### src/rtl/spi_arbiter_pkg.sv
// rtl/spi_arbiter_pkg.sv - shared state encoding, default timing and counter helper for spi_arbiter
package spi_arbiter_pkg;

  typedef enum logic [2:0] {
    S_IDLE,
    S_SETUP,
    S_START,
    S_WAIT,
    S_ACK,
    S_HOLD,
    S_GAP
  } state_t;

  localparam int DEF_CS_SETUP = 2;
  localparam int DEF_CS_HOLD  = 2;
  localparam int DEF_CS_GAP   = 4;
  localparam int CNT_W        = 4;

  // Timing counters count down to zero, so a duration of N cycles loads N-1
  function automatic logic [CNT_W-1:0] cnt_load(input int cycles);
    return CNT_W'(cycles - 1);
  endfunction

endpackage

### src/rtl/rr_arbiter.sv
// rtl/rr_arbiter.sv - combinational round-robin winner select, one-hot grant
module rr_arbiter #(
  parameter int NREQ = 4,
  parameter int PW   = $clog2(NREQ)
) (
  input  logic [NREQ-1:0] req_i,
  input  logic [PW-1:0]   ptr_i,
  output logic [NREQ-1:0] gnt_o
);

  logic [PW-1:0] idx;
  logic          found;

  // Scan requesters starting at the pointer; the first active one wins
  always_comb begin
    gnt_o = '0;
    found = 1'b0;
    idx   = '0;
    for (int i = 0; i < NREQ; i++) begin
      idx = PW'((int'(ptr_i) + i) % NREQ);
      if (!found && req_i[idx]) begin
        gnt_o[idx] = 1'b1;
        found      = 1'b1;
      end
    end
  end

endmodule

### src/rtl/spi_arbiter.sv
// rtl/spi_arbiter.sv - round-robin arbiter sharing one spi_master between NREQ requesters
module spi_arbiter
  import spi_arbiter_pkg::*;
#(
  parameter int NREQ     = 4,
  parameter int CS_SETUP = DEF_CS_SETUP,
  parameter int CS_HOLD  = DEF_CS_HOLD,
  parameter int CS_GAP   = DEF_CS_GAP
) (
  input  logic            clk,
  input  logic            rst,
  input  logic [NREQ-1:0] req,
  input  logic [NREQ*8-1:0] req_tx_data,
  input  logic [NREQ-1:0] req_last,
  output logic [NREQ-1:0] gnt,
  output logic [NREQ-1:0] byte_ack,
  output logic [7:0]      rx_data,
  output logic            m_start,
  output logic [7:0]      m_tx_data,
  input  logic            m_done,
  input  logic [7:0]      m_rx_data,
  output logic [NREQ-1:0] cs_n
);

  localparam int PW = $clog2(NREQ);
  localparam logic [CNT_W-1:0] SETUP_LD = cnt_load(CS_SETUP);
  localparam logic [CNT_W-1:0] HOLD_LD  = cnt_load(CS_HOLD);
  localparam logic [CNT_W-1:0] GAP_LD   = cnt_load(CS_GAP);

  logic [1:0]       rst_sync_q;
  logic             rst_n_s;
  state_t           state_q;
  logic [CNT_W-1:0] cnt_q;
  logic [PW-1:0]    ptr_q;
  logic [PW-1:0]    w_q;
  logic [NREQ-1:0]  gnt_q;
  logic [NREQ-1:0]  cs_n_q;
  logic [NREQ-1:0]  ack_q;
  logic             start_q;
  logic [7:0]       tx_q;
  logic [7:0]       rx_q;
  logic             last_q;
  logic [NREQ-1:0]  win_d;
  logic [PW-1:0]    win_idx_d;
  logic             cur_req;
  logic             cur_last;
  logic [7:0]       cur_tx;

  // Reset asserts at once but releases only after two clean clock edges
  always_ff @(posedge clk or negedge rst) begin
    if (!rst) rst_sync_q <= '0;
    else      rst_sync_q <= {rst_sync_q[0], 1'b1};
  end
  assign rst_n_s = rst_sync_q[1];

  rr_arbiter #(.NREQ(NREQ), .PW(PW)) u_rr (
    .req_i (req),
    .ptr_i (ptr_q),
    .gnt_o (win_d)
  );

  // Encode the winner index and select the owner's request lines
  always_comb begin
    win_idx_d = '0;
    cur_req   = 1'b0;
    cur_last  = 1'b0;
    cur_tx    = '0;
    for (int i = 0; i < NREQ; i++) begin
      if (win_d[i]) win_idx_d = PW'(i);
      if (w_q == PW'(i)) begin
        cur_req  = req[i];
        cur_last = req_last[i];
        cur_tx   = req_tx_data[i*8 +: 8];
      end
    end
  end

  // Burst sequencer: grant, chip-select timing, byte handshakes with the master
  always_ff @(posedge clk or negedge rst_n_s) begin
    if (!rst_n_s) begin
      state_q <= S_IDLE;
      cnt_q   <= '0;
      ptr_q   <= '0;
      w_q     <= '0;
      gnt_q   <= '0;
      cs_n_q  <= '1;
      ack_q   <= '0;
      start_q <= 1'b0;
      tx_q    <= '0;
      rx_q    <= '0;
      last_q  <= 1'b0;
    end else begin
      start_q <= 1'b0;
      ack_q   <= '0;
      case (state_q)
        S_IDLE: begin
          if (|req) begin
            w_q     <= win_idx_d;
            gnt_q   <= win_d;
            cs_n_q  <= ~win_d;
            ptr_q   <= (win_idx_d == PW'(NREQ - 1)) ? '0 : win_idx_d + 1'b1;
            cnt_q   <= SETUP_LD;
            state_q <= S_SETUP;
          end
        end
        S_SETUP: begin
          if (!cur_req) begin
            cnt_q   <= HOLD_LD;
            state_q <= S_HOLD;
          end else if (cnt_q == '0) begin
            start_q <= 1'b1;
            state_q <= S_START;
          end else begin
            cnt_q <= cnt_q - 1'b1;
          end
        end
        S_START: begin
          tx_q    <= cur_tx;
          last_q  <= cur_last;
          state_q <= S_WAIT;
        end
        S_WAIT: begin
          if (m_done) begin
            rx_q    <= m_rx_data;
            ack_q   <= gnt_q;
            state_q <= S_ACK;
          end
        end
        S_ACK: begin
          if (last_q || !cur_req) begin
            cnt_q   <= HOLD_LD;
            state_q <= S_HOLD;
          end else begin
            start_q <= 1'b1;
            state_q <= S_START;
          end
        end
        S_HOLD: begin
          if (cnt_q == '0) begin
            cs_n_q  <= '1;
            gnt_q   <= '0;
            cnt_q   <= GAP_LD;
            state_q <= S_GAP;
          end else begin
            cnt_q <= cnt_q - 1'b1;
          end
        end
        S_GAP: begin
          if (cnt_q == '0) state_q <= S_IDLE;
          else             cnt_q   <= cnt_q - 1'b1;
        end
        default: state_q <= S_IDLE;
      endcase
    end
  end

  // The requester's byte is live during START so the master sees it with m_start
  assign m_tx_data = (state_q == S_START) ? cur_tx : tx_q;
  assign gnt       = gnt_q;
  assign cs_n      = cs_n_q;
  assign byte_ack  = ack_q;
  assign m_start   = start_q;
  assign rx_data   = rx_q;

endmodule
### config.mk
export PLATFORM = asap7
export DESIGN_NAME = spi_arbiter
export DESIGN_NICKNAME = d
export VERILOG_FILES = /design/src/rtl/spi_arbiter_pkg.sv /design/src/rtl/rr_arbiter.sv /design/src/rtl/spi_arbiter.sv
export SDC_FILE = /design/constraint.sdc
export NUM_CORES = 1
export LEC_CHECK = 0
export BUFFER_PORTS_ARGS = -buffer_cell BUFx2_ASAP7_75t_R
export CORE_ASPECT_RATIO = 1.25
export CORE_UTILIZATION = 44
export CORNER = BC
export DETAILED_ROUTE_END_ITERATION = 16
export GPL_ROUTABILITY_DRIVEN = 0
export PLACE_DENSITY = 0.69
export SLEW_MARGIN = 5
export SYNTH_ARGS = -nofsm -noshare
export SYNTH_HDL_FRONTEND = slang
export SYNTH_HIERARCHICAL = 1
export SYNTH_MINIMUM_KEEP_SIZE = 0
export SYNTH_SLANG_ARGS = --single-unit
### constraint.sdc
# times in ps, capacitances in fF
create_clock -name clk -period 610 [get_ports clk]
set_clock_uncertainty 20 [all_clocks]
set_input_delay 152.5 -clock clk [delete_from_list [all_inputs] [get_ports clk]]
set_output_delay 152.5 -clock clk [all_outputs]
set_load 0.5 [all_outputs]
### asap7_excerpts/config.mk
# Some lines of asap7/config.mk
# A value set with ?= is a default, which the design's own settings replace.
export DONT_USE_CELLS          = *x1p*_ASAP7* *xp*_ASAP7*
export DONT_USE_CELLS          += SDF* ICG*
export IO_PLACER_H             ?= M4
export IO_PLACER_V             ?= M5
export PLACE_DENSITY ?= 0.60
export MIN_ROUTING_LAYER       ?= M2
export MIN_CLK_ROUTING_LAYER   ?= M4
export MAX_ROUTING_LAYER       ?= M7
### asap7_excerpts/tech.lef
# Some lines of asap7/lef/asap7_tech_1x_201209.lef
LAYER M1
  TYPE ROUTING ;
  DIRECTION VERTICAL ;
  PITCH 0.036 ;
  WIDTH 0.018 ;
END M1
LAYER M2
  TYPE ROUTING ;
  DIRECTION HORIZONTAL ;
  WIDTH 0.018 ;
  PITCH 0.045 0.036 ;
END M2
LAYER M3
  TYPE ROUTING ;
  DIRECTION VERTICAL ;
  PITCH 0.036 ;
  WIDTH 0.018 ;
END M3
LAYER M4
  TYPE ROUTING ;
  DIRECTION HORIZONTAL ;
  PITCH 0.048 ;
  WIDTH 0.024 ;
END M4
LAYER M5
  TYPE ROUTING ;
  DIRECTION VERTICAL ;
  PITCH 0.048 ;
  WIDTH 0.024 ;
END M5
LAYER M6
  TYPE ROUTING ;
  DIRECTION HORIZONTAL ;
  PITCH 0.064 ;
  WIDTH 0.032 ;
END M6
LAYER M7
  TYPE ROUTING ;
  DIRECTION VERTICAL ;
  PITCH 0.064 ;
  WIDTH 0.032 ;
  TYPE ROUTING ;
  DIRECTION VERTICAL ;
END M7
# Some lines of asap7/lef/asap7sc7p5t_28_R_1x_220121a.lef
SITE asap7sc7p5t
  CLASS CORE ;
  SIZE 0.054 BY 0.270 ;
END asap7sc7p5t
### asap7_excerpts/setRC.tcl
# Some lines of asap7/setRC.tcl
# kohm/um and fF/um, for estimates until the routed wires are extracted.
set_layer_rc -layer M2 -resistance 4.62311E-02 -capacitance 1.84542E-01
set_layer_rc -layer M3 -resistance 3.63251E-02 -capacitance 1.53955E-01
set_layer_rc -layer M4 -resistance 2.03083E-02 -capacitance 1.89434E-01
set_layer_rc -layer M5 -resistance 1.93005E-02 -capacitance 1.71593E-01
set_layer_rc -layer M6 -resistance 1.18619E-02 -capacitance 1.76146E-01
set_layer_rc -layer M7 -resistance 1.25311E-02 -capacitance 1.47030E-01
set_wire_rc -signal -resistance 3.23151E-02 -capacitance 1.73323E-01
set_wire_rc -clock -resistance 5.13971E-02 -capacitance 1.44549E-01
### asap7_excerpts/cells.lib
/* Parts of the Liberty data used for synthesis and timing (excerpt, values as in the source). It
   holds, for a selection of cell families, the type with the most instances after synthesis of the
   first run. It also covers part of the worst setup path after layout of the first run. Some of
   that path's arcs have their delay table, with only the index points near the path's slews and
   loads. Where several tables fit an arc's edges, the slowest sets its delay; tables that set no
   delay on this path are left out. The other tables are samples, cut to their first index points.
   Units and nominal conditions, the same in each file, are given once. Other cells, attributes and
   tables are omitted. */
/* asap7/lib/NLDM/asap7sc7p5t_INVBUF_RVT_FF_nldm_220122.lib.gz */
library (asap7sc7p5t_INVBUF_RVT_FF_nldm_211120) {
  delay_model : table_lookup;
  capacitive_load_unit (1,ff);
  leakage_power_unit : "1pW";
  time_unit : "1ps";
  voltage_unit : "1V";
  nom_temperature : 0;
  nom_voltage : 0.77;
  operating_conditions (PVT_0P77V_0C) {
    process : 1;
    temperature : 0;
    voltage : 0.77;
  }
  lu_table_template (delay_template_7x7_x1) {
    variable_1 : input_net_transition;
    variable_2 : total_output_net_capacitance;
  }
  cell (BUFx2_ASAP7_75t_R) {
    area : 0.0729;
    pin (Y) {
      direction : output;
      function : "A";
      max_capacitance : 92.16;
      timing () {
        related_pin : "A";
        timing_sense : positive_unate;
        timing_type : combinational;
        cell_fall (delay_template_7x7_x1) {
          index_1 ("5, 10, 20");
          index_2 ("1.44, 2.88");
          values ( \
            "13.3951, 15.6055", \
            "15.033, 17.2451", \
            "18.1586, 20.3794" \
          );
        }
      }
    }
    pin (A) {
      direction : input;
      capacitance : 0.577042;
      rise_capacitance : 0.577042;
      fall_capacitance : 0.576706;
    }
  }
  cell (INVx1_ASAP7_75t_R) {
    area : 0.04374;
    leakage_power () {
      value : 32.6162;
    }
    pin (Y) {
      direction : output;
      function : "!A";
      max_capacitance : 46.08;
    }
    pin (A) {
      direction : input;
      capacitance : 0.683716;
      rise_capacitance : 0.683678;
      fall_capacitance : 0.683716;
    }
  }
}
/* asap7/lib/NLDM/asap7sc7p5t_OA_RVT_FF_nldm_211120.lib.gz */
library (asap7sc7p5t_OA_RVT_FF_nldm_211120) {
  lu_table_template (delay_template_7x7_x1) {
    variable_1 : input_net_transition;
    variable_2 : total_output_net_capacitance;
  }
  cell (OA211x2_ASAP7_75t_R) {
    area : 0.11664;
    leakage_power () {
      value : 109.87;
    }
    pin (Y) {
      direction : output;
      function : "(A1 * B * C) + (A2 * B * C)";
      max_capacitance : 92.16;
    }
    pin (A1) {
      direction : input;
      capacitance : 0.541166;
      rise_capacitance : 0.536639;
      fall_capacitance : 0.541166;
    }
    pin (A2) {
      direction : input;
      capacitance : 0.570419;
      rise_capacitance : 0.570067;
      fall_capacitance : 0.570419;
    }
    pin (B) {
      direction : input;
      capacitance : 0.437017;
      rise_capacitance : 0.437017;
      fall_capacitance : 0.430291;
    }
    pin (C) {
      direction : input;
      capacitance : 0.447261;
      rise_capacitance : 0.447261;
      fall_capacitance : 0.439142;
    }
  }
  cell (OAI21x1_ASAP7_75t_R) {
    area : 0.11664;
    pin (Y) {
      direction : output;
      function : "(!A1 * !A2) + (!B)";
      max_capacitance : 46.08;
      timing () {
        related_pin : "B";
        timing_sense : negative_unate;
        timing_type : combinational;
        when : "(!A1 * A2)";
        cell_fall (delay_template_7x7_x1) {
          index_1 ("10, 20, 40");
          index_2 ("1.44, 2.88, 5.76");
          values ( \
            "9.36725, 12.2977, 18.1639", \
            "11.7389, 15.2334, 21.1872", \
            "14.8063, 19.3571, 26.8192" \
          );
        }
      }
    }
    pin (A1) {
      direction : input;
      capacitance : 1.23921;
      rise_capacitance : 1.23921;
      fall_capacitance : 1.22492;
    }
    pin (A2) {
      direction : input;
      capacitance : 1.07892;
      rise_capacitance : 1.07761;
      fall_capacitance : 1.07892;
    }
    pin (B) {
      direction : input;
      capacitance : 1.37889;
      rise_capacitance : 1.37827;
      fall_capacitance : 1.37889;
    }
  }
}
/* asap7/lib/NLDM/asap7sc7p5t_SIMPLE_RVT_FF_nldm_211120.lib.gz */
library (asap7sc7p5t_SIMPLE_RVT_FF_nldm_250407) {
  lu_table_template (delay_template_7x7) {
    variable_1 : input_net_transition;
    variable_2 : total_output_net_capacitance;
  }
  cell (NAND2x1_ASAP7_75t_R) {
    area : 0.08748;
    cell_leakage_power : 73.0228;
    leakage_power () {
      value : 73.0228;
    }
    pin (Y) {
      direction : output;
      function : "(!A) + (!B)";
      max_capacitance : 46.08;
      timing () {
        related_pin : "A";
        timing_sense : negative_unate;
        timing_type : combinational;
        cell_rise (delay_template_7x7) {
          index_1 ("80, 160, 320");
          index_2 ("0.72, 1.44");
          values ( \
            "22.6271, 26.6672", \
            "31.9254, 37.2873", \
            "47.13, 54.009" \
          );
        }
      }
    }
    pin (A) {
      direction : input;
      capacitance : 1.07898;
      rise_capacitance : 1.07898;
      fall_capacitance : 1.04531;
    }
    pin (B) {
      direction : input;
      capacitance : 1.08055;
      rise_capacitance : 1.07894;
      fall_capacitance : 1.08055;
    }
  }
  cell (OR3x1_ASAP7_75t_R) {
    area : 0.08748;
    cell_leakage_power : 72.8067;
    leakage_power () {
      value : 72.8067;
    }
    pin (Y) {
      direction : output;
      function : "(A) + (B) + (C)";
      max_capacitance : 46.08;
    }
    pin (A) {
      direction : input;
      capacitance : 0.653695;
      rise_capacitance : 0.653695;
      fall_capacitance : 0.652467;
    }
    pin (B) {
      direction : input;
      capacitance : 0.613187;
      rise_capacitance : 0.60146;
      fall_capacitance : 0.613187;
    }
    pin (C) {
      direction : input;
      capacitance : 0.646268;
      rise_capacitance : 0.633163;
      fall_capacitance : 0.646268;
    }
  }
}
/* asap7/lib/NLDM/asap7sc7p5t_SEQ_RVT_FF_nldm_220123.lib */
library (asap7sc7p5t_SEQ_RVT_FF_nldm_220123) {
  lu_table_template (delay_template_7x7) {
    variable_1 : input_net_transition;
    variable_2 : total_output_net_capacitance;
  }
  power_lut_template (passive_power_template_7x1) {
    variable_1 : input_transition_time;
  }
  cell (DFFASRHQNx1_ASAP7_75t_R) {
    area : 0.37908;
    leakage_power () {
      value : 190.671;
    }
    pin (QN) {
      direction : output;
      function : "IQN";
      max_capacitance : 46.08;
      timing () {
        related_pin : "CLK";
        timing_sense : non_unate;
        timing_type : rising_edge;
        cell_fall (delay_template_7x7) {
          index_1 ("20, 40, 80");
          index_2 ("23.04, 46.08");
          values ( \
            "103.966, 157.508", \
            "108.155, 161.747", \
            "113.695, 167.257" \
          );
        }
      }
    }
    pin (CLK) {
      direction : input;
      capacitance : 0.503152;
      rise_capacitance : 0.503152;
      fall_capacitance : 0.502958;
      internal_power () {
        when : "(!D * !RESETN * !SETN * !QN)";
        rise_power (passive_power_template_7x1) {
          index_1 ("5, 10");
          values ( \
            "0.3345, 0.32966" \
          );
        }
      }
    }
    pin (D) {
      direction : input;
      capacitance : 0.623429;
      rise_capacitance : 0.623429;
      fall_capacitance : 0.620511;
    }
    pin (RESETN) {
      direction : input;
      capacitance : 0.802909;
      rise_capacitance : 0.802909;
      fall_capacitance : 0.800303;
    }
    pin (SETN) {
      direction : input;
      capacitance : 1.16446;
      rise_capacitance : 1.16211;
      fall_capacitance : 1.16446;
    }
    ff (IQN,IQNN) {
      clear : "!SETN";
      clocked_on : "CLK";
      next_state : "!D";
      preset : "!RESETN";
    }
  }
}
# == The excerpt's cells in the synthesized netlist of the first run ==
# synth_cell_usage
cell_type,count,total_area_um2
INVx1,55,2.406
DFFASRHQNx1,43,16.300
NAND2x1,35,3.062
OA211x2,21,2.449
OAI21x1,14,1.633
OR3x1,12,1.050
BUFx2,7,0.510
other types (32),109,12.349
total,296,39.760

# == Cell delays on the worst setup path of the routed design of the first run ==
# Loads are pin plus wire capacitance. Wire resistance can move a delay away from a plain table lookup.
# layout_path_start
kind,reg2out
launch_clk_at_ps,41.1
# layout_path_arcs
cell_type,arc,edge_in_out,input_wire_delay_ps,in_slew_ps,load_fF,arc_delay_ps
DFFASRHQNx1,CLK to QN,rise to fall,0.0,30.5,34.58,126.8
NAND2x1,A to Y,fall to rise,12.6,195.9,0.53,33.8
OA211x2,B to Y,rise to rise,0.0,33.3,0.69,23.8
OR3x1,C to Y,rise to rise,0.0,13.0,1.49,15.3
OAI21x1,B to Y,rise to fall,0.1,12.4,1.48,10.0
BUFx2,A to Y,fall to fall,0.1,16.3,0.87,16.1
# layout_path_end
arrival_time_ps,280.0
t_required_ps,437.5
slack_ps,157.5

==> flow_summary.toml, run 1 <==
[setup_path]
critPathLaunchType = "flip-flop"
path_max_fanout = 37
crit_path_top_delay_cell = "DFFASRHQNx1"
crit_chain = "NAND2x1 > OA211x2 > OR3x1 > OAI21x1 > BUFx2"
cpPeakStageDelay_ps = 127
cp_data_required_time_ps = 438
setup.worst_path.class = "flip-flop to output pin"
critPathTopFamily = "flip-flops"
critPathBufInv = 1
endpoint_kind = "output pin"
worst_ep_arrival_time_ps = 280

[clock_tree]
clk_pin_slew_ps = 31
cts_htree_levels = 2
clock_sinks = 43
cts_root_buf = "BUFx2"
tritoncts = "built"
cts_buffer_depth = 2
numCtsBuffers = 5
insertion_delay_ps = 42
hold_buffers = 0
cts_setup_buffers = 0
cts_resized = 0

[route]
wl_m2_um = 264
route.m4.wl_um = 81
ant_nets = 0
drc = 0
avgViaCountPerCell = 6.02
wl_per_cell_um = 1.59
via_count = 2938
wl_m3_um = 391
drt_iter0_markers = 62
drtPass1Iterations = 4
totalWireLength_um = 777

[pwr]
vdd_drop_max_mv = 3.31
p_leak_nw = 23.0
power.density_nw_per_um2 = 12900

[hold_path]
hold_class = "flip-flop to flip-flop"

[layout]
syn_to_final_growth_pct = 22.8
final_cells = 488
drive_gt1_share_pct = 37.6
seq_area_um2 = 16.3
final_common_cell = "BUFx2"
nNetsFinal = 460
fin_area_um2 = 48.8
fill_cells = 492
multiInputGateArea_um2 = 19.0
num_antenna_cells = 0
mostFrequentLayoutCells = "BUFx2, INVx1, TIEHIx1, DFFASRHQNx1, NAND2x1"

[global_routing]
grt_pass1_wl_mm = 1.31
grtUsageTotal_pct = 7.45
grt_max_degree = 42
grt.overflow.total = 0
grt_pass1_vias = 2927

[sta]
rsz0062_at_grt = "false"
max_freq_ghz = 2.21
setup_viol = 0
min_period_over_period_pct = 74.2
slew_headroom_pct = 27.6
worstMarginPinSlew_ps = 232
post-route-min-period_ps = 452
slew_violations = 0
hold_viol_final = 0
tns_ps = 0

[synth]
synthSimpleGateAreaFrac_pct = 18.9
mappedNetlistArea_um2 = 39.8
synthAdderAreaFrac_pct = 0
syn_inst = 296
synth_compound_area_share_pct = 29.0
postSynth.asyncResetShare_pct = 100
synth_xor_area_share_pct = 0
yosys.cell_types.count = 39
ys_ff_latch = 43
yosysWarnings = 33
synth_flop_cell = "DFFASRHQNx1"
synth.avg_cell_area_um2 = 0.134
ys_seq_area_share_pct = 41.0
synth_comb_area_leader = "compound AO/OA/AOI/OAI gates"

[floorplan]
die_y_um = 12.6
num_io_pins = 80
rows = 39
core_area_um2 = 88.7
die_area_um2 = 133
die_w_um = 10.5
initial_core_util_pct = 44.8

[run]
cap_violations = 0

[outcome]
status = "finished clean"

[placement]
place_hpwl_um = 591
placed_cell_area_um2 = 48.1
place_inst = 480
portBuffers = 79
==> synthesized netlist by cell type, drive strengths merged (5+ instances only) <==
cell	instances	area [um2]
OA211	21	2.45
OA21	16	1.63
OAI21	14	1.63
OR3	12	1.05
NOR2	7	0.671
AND2	13	1.25
BUF	17	1.71
AO21	11	0.977
DFFASRHQN	43	16.3
AOI21	5	0.583
AO22	6	0.787
NAND2	35	3.06
INV	59	2.67
==> cell type report <==
type / instances / share of cell area [%]
timing repair buffer: 80 / 12.0
clock inverter: 2 / 0.358
tie: 44 / 3.94
sequential: 43 / 33.4
multi-input combinational: 176 / 39.0
inverter: 59 / 5.46
tap: 78 / 4.66
clock buffer: 6 / 1.22
==> path summary, 6_finish.rpt <==
| path | from | to | slack (ps) | cells after the start |
|---|---|---|---|---|
| min in group asynchronous | rst_sync_q[1] | rx_data[3] | 34 | 2 |
| max in group asynchronous | rst | rst_sync_q[0] | 479 | 1 |
| setup reg to reg | w_q[1] | state_q[1] | 306 | 5 |
| setup / recovery | w_q[1] | m_tx_data[7] | 158 | 5 |
| hold reg to reg | rst_sync_q[0] | rst_sync_q[1] | 12 | 1 |
| hold / removal | rst_sync_q[0] | rst_sync_q[1] | 12 | 1 |
==> power breakdown <==
group	switching (mW)	leakage (nW)	internal [mW]
combinational	0.162	17.5	0.186
clock	0.0373	0.576	0.0248
sequential	0.0633	4.97	0.157
total	0.262	23.0	0.368
==> stage by stage <==
step	setup slack, ps	utilization (%)	power (mW)	hold WS (ps)
detailed placement	189	54.2	0.573	11.9
finish	158	55.0	0.631	12.0
floorplan	227	-	0.516	10.8
global route	146	55.0	0.658	13.3
CTS	159	55.0	0.634	12.3
global placement	189	54.2	0.569	11.5
==> state kept, by name (all words and copies together) (netlist names) <==
name and cells:
ptr_q 2, cnt_q 4, cs_n 4, w_q 2
tx_q 8, rx_data 8, gnt 4, byte_ack 4
m_start 1, last_q 1, state_q 3, rst_sync_q 2
==> cell families (layout without fill, tap and decap cells) <==
| logic type | Yosys count | in the layout |
|---|---|---|
| buffers and inverters | 76 | 147 |
| other | 1 | 44 |
| flip-flops | 43 | 43 |
| AND/OR/NAND/NOR | 82 | 82 |
| AO/OA/AOI/OAI | 94 | 94 |
==> per-layer routing <==
| layer | track usage (%) | part of all wire (%) |
|---|---|---|
| M7 | 0 | 0 |
| M6 | 0 | 0 |
| M5 | 2.94 | 4.9 |
| M4 | 3.36 | 10 |
| M3 | 15.3 | 50 |
| M2 | 14.9 | 34 |
==> worst register-to-register path, stage delays in order, from the launching register on <==
cell         delay, ps
DFFASRHQNx1        127
INVx4               37
AOI211x1            29
OR4x1               36
NAND2x1             20
OA31x2              23
(Power assumes the default switching activity.)
==> run 2, diff against run 1 <==
==> constraint.sdc (replaced) <==
# times in ps, capacitances in fF
create_clock -name clk -period 450 [get_ports clk]
set_clock_uncertainty 20 [all_clocks]
set_input_delay 112.5 -clock clk [delete_from_list [all_inputs] [get_ports clk]]
set_output_delay 112.5 -clock clk [all_outputs]
set_load 0.5 [all_outputs]
==> run 2 against run 1 <==
  * First-iteration DRC count fell by 9.7%
  * Sequential power rose by 21%
  * Critical endpoint is now m_tx_data[3]
  * Hold slack got worse by 0.22 ps
  * Critical path type unchanged
  * Largest cell class unchanged
  * Critical path depth did not move
  * Clock power rose by 34%
==> flow_summary.toml, run 2 (synthesis results as in run 1) <==
[route]
wl_m2_um = 268
ant_nets = 0
wl_m3_um = 387
wl_per_cell_um = 1.58
drc = 0
drt_iter0_markers = 56
drtPass1Iterations = 3
avgViaCountPerCell = 6.07
route.m4.wl_um = 86
via_count = 2972
totalWireLength_um = 776

[setup_path]
r2r_cells = 4
crit_chain = "AND2x2 > NAND2x1 > INVx2 > OAI21x1 > BUFx2"
endpoint_kind = "output pin"
cp_data_required_time_ps = 318
crit_end = "m_tx_data[3]"
crit_path_top_delay_cell = "DFFASRHQNx1"
reg2reg_slack_ps = 181
critPathLaunchType = "flip-flop"
r2r_start = "state_q[2]"
setup.worst_path.start = "state_q[2]"
worst_ep_arrival_time_ps = 254
path_max_fanout = 12
setup.worst_path.class = "flip-flop to output pin"
r2r-end = "rx_data[6]"
cpPeakStageDelay_ps = 74

[clock_tree]
clock_sinks = 43
cts_htree_levels = 2
tritoncts = "built"
hold_buffers = 0
clk_pin_slew_ps = 30
cts_setup_buffers = 0
insertion_delay_ps = 41
cts_buffer_depth = 2
cts_root_buf = "BUFx2"
numCtsBuffers = 5
cts_resized = 0

[run]
cap_violations = 0

[pwr]
p_leak_nw = 23.2
vdd_drop_max_mv = 3.36
power.density_nw_per_um2 = 17400

[floorplan]
die_area_um2 = 133
initial_core_util_pct = 44.8
rows = 39
num_io_pins = 80
core_area_um2 = 88.7
die_w_um = 10.5
die_y_um = 12.6

[layout]
nNetsFinal = 462
final_common_cell = "BUFx2"
mostFrequentLayoutCells = "BUFx2, INVx1, TIEHIx1, DFFASRHQNx1, NAND2x1"
syn_to_final_growth_pct = 23.2
fin_area_um2 = 49.0
drive_gt1_share_pct = 37.9
fin_util_pct = 55.2
num_antenna_cells = 0

[hold_path]
hold_depth = 1
hold_class = "flip-flop to flip-flop"

[global_routing]
grtUsageTotal_pct = 7.41
grt_pass1_wl_mm = 1.31
grt.overflow.total = 0
grt_max_degree = 38
grt_pass1_vias = 2941

[sta]
post-route-min-period_ps = 387
max_freq_ghz = 2.59
slew_violations = 0
hold_viol_final = 0
slew_headroom_pct = 58.0
worstMarginPinSlew_ps = 134
min_period_over_period_pct = 85.9
rsz0062_at_grt = "false"
setup_viol = 0
tns_ps = 0
fin_ws_ps = 63.3

[placement]
placed_cell_area_um2 = 48.2
portBuffers = 79
place_ws_ps = 111
place_hpwl_um = 603

[outcome]
status = "finished clean"
==> run 2: cell types whose count changed in the layout (fill, tap and decap cells not counted) <==
| cell | delta |
|---|---|
| BUFx3 | +2 |
| INVx4 | +2 |
| INVx5 | -1 |
| INVx3 | -1 |
==> run 2: worst min-delay path by stage <==
| stage | from | slack (ps) | to |
|---|---|---|---|
| floorplan | rst_sync_q[0] | 11 | rst_sync_q[1] |
| global placement | rst_sync_q[0] | 12 | rst_sync_q[1] |
| detailed placement | rst_sync_q[0] | 12 | rst_sync_q[1] |
| CTS | rst_sync_q[0] | 12 | rst_sync_q[1] |
| global route | rst_sync_q[0] | 13 | rst_sync_q[1] |
| finish | rst_sync_q[0] | 12 | rst_sync_q[1] |
==> run 2: area by class of cell <==
| class | count | area (um2) |
|---|---|---|
| clock inverters | 2 | 0.175 |
| inverters | 59 | 2.67 |
| repair buffers | 82 | 6.02 |
| fillers | 524 | 39.7 |
| clock buffers | 6 | 0.598 |
| multi-input cells | 176 | 19.0 |
| tie cells | 44 | 1.92 |
| flip-flops and latches | 43 | 16.3 |
| well taps | 78 | 2.27 |
==> run 2: where the power goes <==
part	leakage, nW	switching (mW)	internal [mW]
clock network	0.576	0.0502	0.0333
logic	17.6	0.252	0.249
registers	4.97	0.0542	0.213
==> run 2: layer usage <==
layer	up-vias	global-route usage, %	part of all wire, %
M7	-	0	0
M5	0	2.85	4.1
M6	0	0	0
M2	1594	14.4	35
M1	1178	-	-
M3	162	15.3	50
M4	38	3.76	11
==> run 2: worst max-delay path, delay by kind of cell, from the launching register on <==
family / cells / cell delay, ps
compound gates: 1 / 17
simple gates: 2 / 71
flops: 1 / 74
buf+inv: 2 / 48
==> run 2: through the flow <==
step,power [mW],cells,hold slack (ps)
3_5_place_dp,0.773,482,11.9
2_1_floorplan,0.700,339,10.8
5_1_grt,0.889,490,13.0
4_1_cts,0.855,490,12.2
3_3_place_gp,0.769,482,11.7
6_report,0.851,490,11.8
==> run 3, diff against run 2 <==
--- a/config.mk
+++ b/config.mk
@@ -11,6 +11,7 @@
 export CORNER = BC
 export DETAILED_ROUTE_END_ITERATION = 16
 export GPL_ROUTABILITY_DRIVEN = 0
+export MAX_ROUTING_LAYER = M5
 export PLACE_DENSITY = 0.69
 export SLEW_MARGIN = 5
 export SYNTH_ARGS = -nofsm -noshare
==> run 3 against run 2 <==
  * First-iteration DRC count up 30%
  * Non-clock buffer count unchanged
  * Critical path depth unchanged
  * Die area unchanged
  * Register-to-register slack about the same
  * Maximum frequency down 0.32%
  * Power down 1.9%
==> flow_summary.toml, run 3 (synthesis results as in run 1) <==
[sta]
worstMarginPinSlew_ps = 134
slew_violations = 0
tns_ps = 0
rsz0062_at_grt = "false"
setup_viol = 0
max_freq_ghz = 2.58
hold_viol_final = 0
post-route-min-period_ps = 388
min_period_over_period_pct = 86.2
slew_headroom_pct = 58.2

[pwr]
total_power_mw = 0.835
p_leak_nw = 22.9
power.density_nw_per_um2 = 17100
vdd_drop_max_mv = 3.61

[setup_path]
path_max_fanout = 12
cp_data_required_time_ps = 318
worst_ep_arrival_time_ps = 256
crit_path_top_delay_cell = "DFFASRHQNx1"
critPathLaunchType = "flip-flop"
setup.worst_path.class = "flip-flop to output pin"
endpoint_kind = "output pin"
cpPeakStageDelay_ps = 73
crit_chain = "AND2x2 > NAND2x1 > INVx2 > OAI21x1 > BUFx2"

[placement]
place_inst = 482
portBuffers = 79
placed_cell_area_um2 = 48.2
place_hpwl_um = 596

[global_routing]
grt_max_degree = 38
grtUsageTotal_pct = 9.58
grt_pass1_wl_mm = 1.28
grt_pass1_vias = 2816
grt.overflow.total = 0

[layout]
final_cells = 490
final_common_cell = "BUFx2"
fin_area_um2 = 48.8
syn_to_final_growth_pct = 22.8
multiInputGateArea_um2 = 19.0
nNetsFinal = 462
num_antenna_cells = 0
drive_gt1_share_pct = 37.9
fill_cells = 539
seq_area_um2 = 16.3
mostFrequentLayoutCells = "BUFx2, INVx1, TIEHIx1, DFFASRHQNx1, NAND2x1"

[floorplan]
die_y_um = 12.6
die_area_um2 = 133
initial_core_util_pct = 44.8
rows = 39
num_io_pins = 80
die_w_um = 10.5
core_area_um2 = 88.7

[clock_tree]
cts_htree_levels = 2
cts_resized = 0
clock_sinks = 43
numCtsBuffers = 5
cts_setup_buffers = 0
hold_buffers = 0
clk_pin_slew_ps = 30
insertion_delay_ps = 41
cts_buffer_depth = 2
tritoncts = "built"
cts_root_buf = "BUFx2"

[route]
via_count = 2950
wl_per_cell_um = 1.57
wl_m3_um = 380
avgViaCountPerCell = 6.02
drtPass1Iterations = 2
drt_iter0_markers = 73
totalWireLength_um = 767
route.m4.wl_um = 69
drc = 0
wl_m2_um = 284
ant_nets = 0

[outcome]
status = "finished clean"

[run]
cap_violations = 0

[hold_path]
hold_class = "flip-flop to flip-flop"
-- run 3: worst paths after layout --
path,cells after the start,slack [ps],end,start
worst min register to register,1,12,rst_sync_q[1],rst_sync_q[0]
worst max-delay path,5,62,m_tx_data[1],state_q[2]
worst max register to register,4,181,rx_data[7],state_q[2]
worst min-delay path,1,12,rst_sync_q[1],rst_sync_q[0]
min in group asynchronous,1,30,tx_q[4],rst_sync_q[1]
max in group asynchronous,2,292,cs_n[0],rst_sync_q[1]
-- run 3: through the flow --
stage / utilization, % / worst slack, ps / hold slack [ps]
after floorplan: - / 147 / 10.8
after global placement: 54.4 / 111 / 11.6
after detailed placement: 54.4 / 113 / 12.2
after CTS: 55.0 / 60.5 / 12.7
after global routing: 55.0 / 50.1 / 13.8
final: 55.0 / 62.0 / 12.1
-- run 3: power by group --
| part | total, mW | leakage (nW) | internal, mW | switching [mW] |
|---|---|---|---|---|
| logic | 0.499 | 17.6 | 0.249 | 0.251 |
| clock network | 0.0688 | 0.359 | 0.0205 | 0.0483 |
| registers | 0.267 | 4.97 | 0.213 | 0.0541 |
-- run 3: worst max-delay path: cells and delay by family (launching register included) --
kind	cells	cell delay [ps]
buffers and inverters	2	48
DFF	1	73
AOI/OAI and AO/OA	1	17
and+or+nand+nor	2	70
-- run 3: cell type report --
class / instances / area share [%]
repair buffers: 82 / 12.3
flip-flops and latches: 43 / 33.4
clock buffers: 6 / 0.896
tie cells: 44 / 3.94
clock inverters: 2 / 0.299
inverters: 59 / 5.47
well taps: 78 / 4.66
multi-input cells: 176 / 39.0
-- run 3: per-layer routing --
metal,vias to the layer above,GRT usage [%],share of wire (%)
M7,-,-,0
M6,0,-,0
M5,0,2.75,4.2
M4,37,3.09,9.0
M3,146,14.8,50
M2,1589,15.3,37
M1,1178,-,-
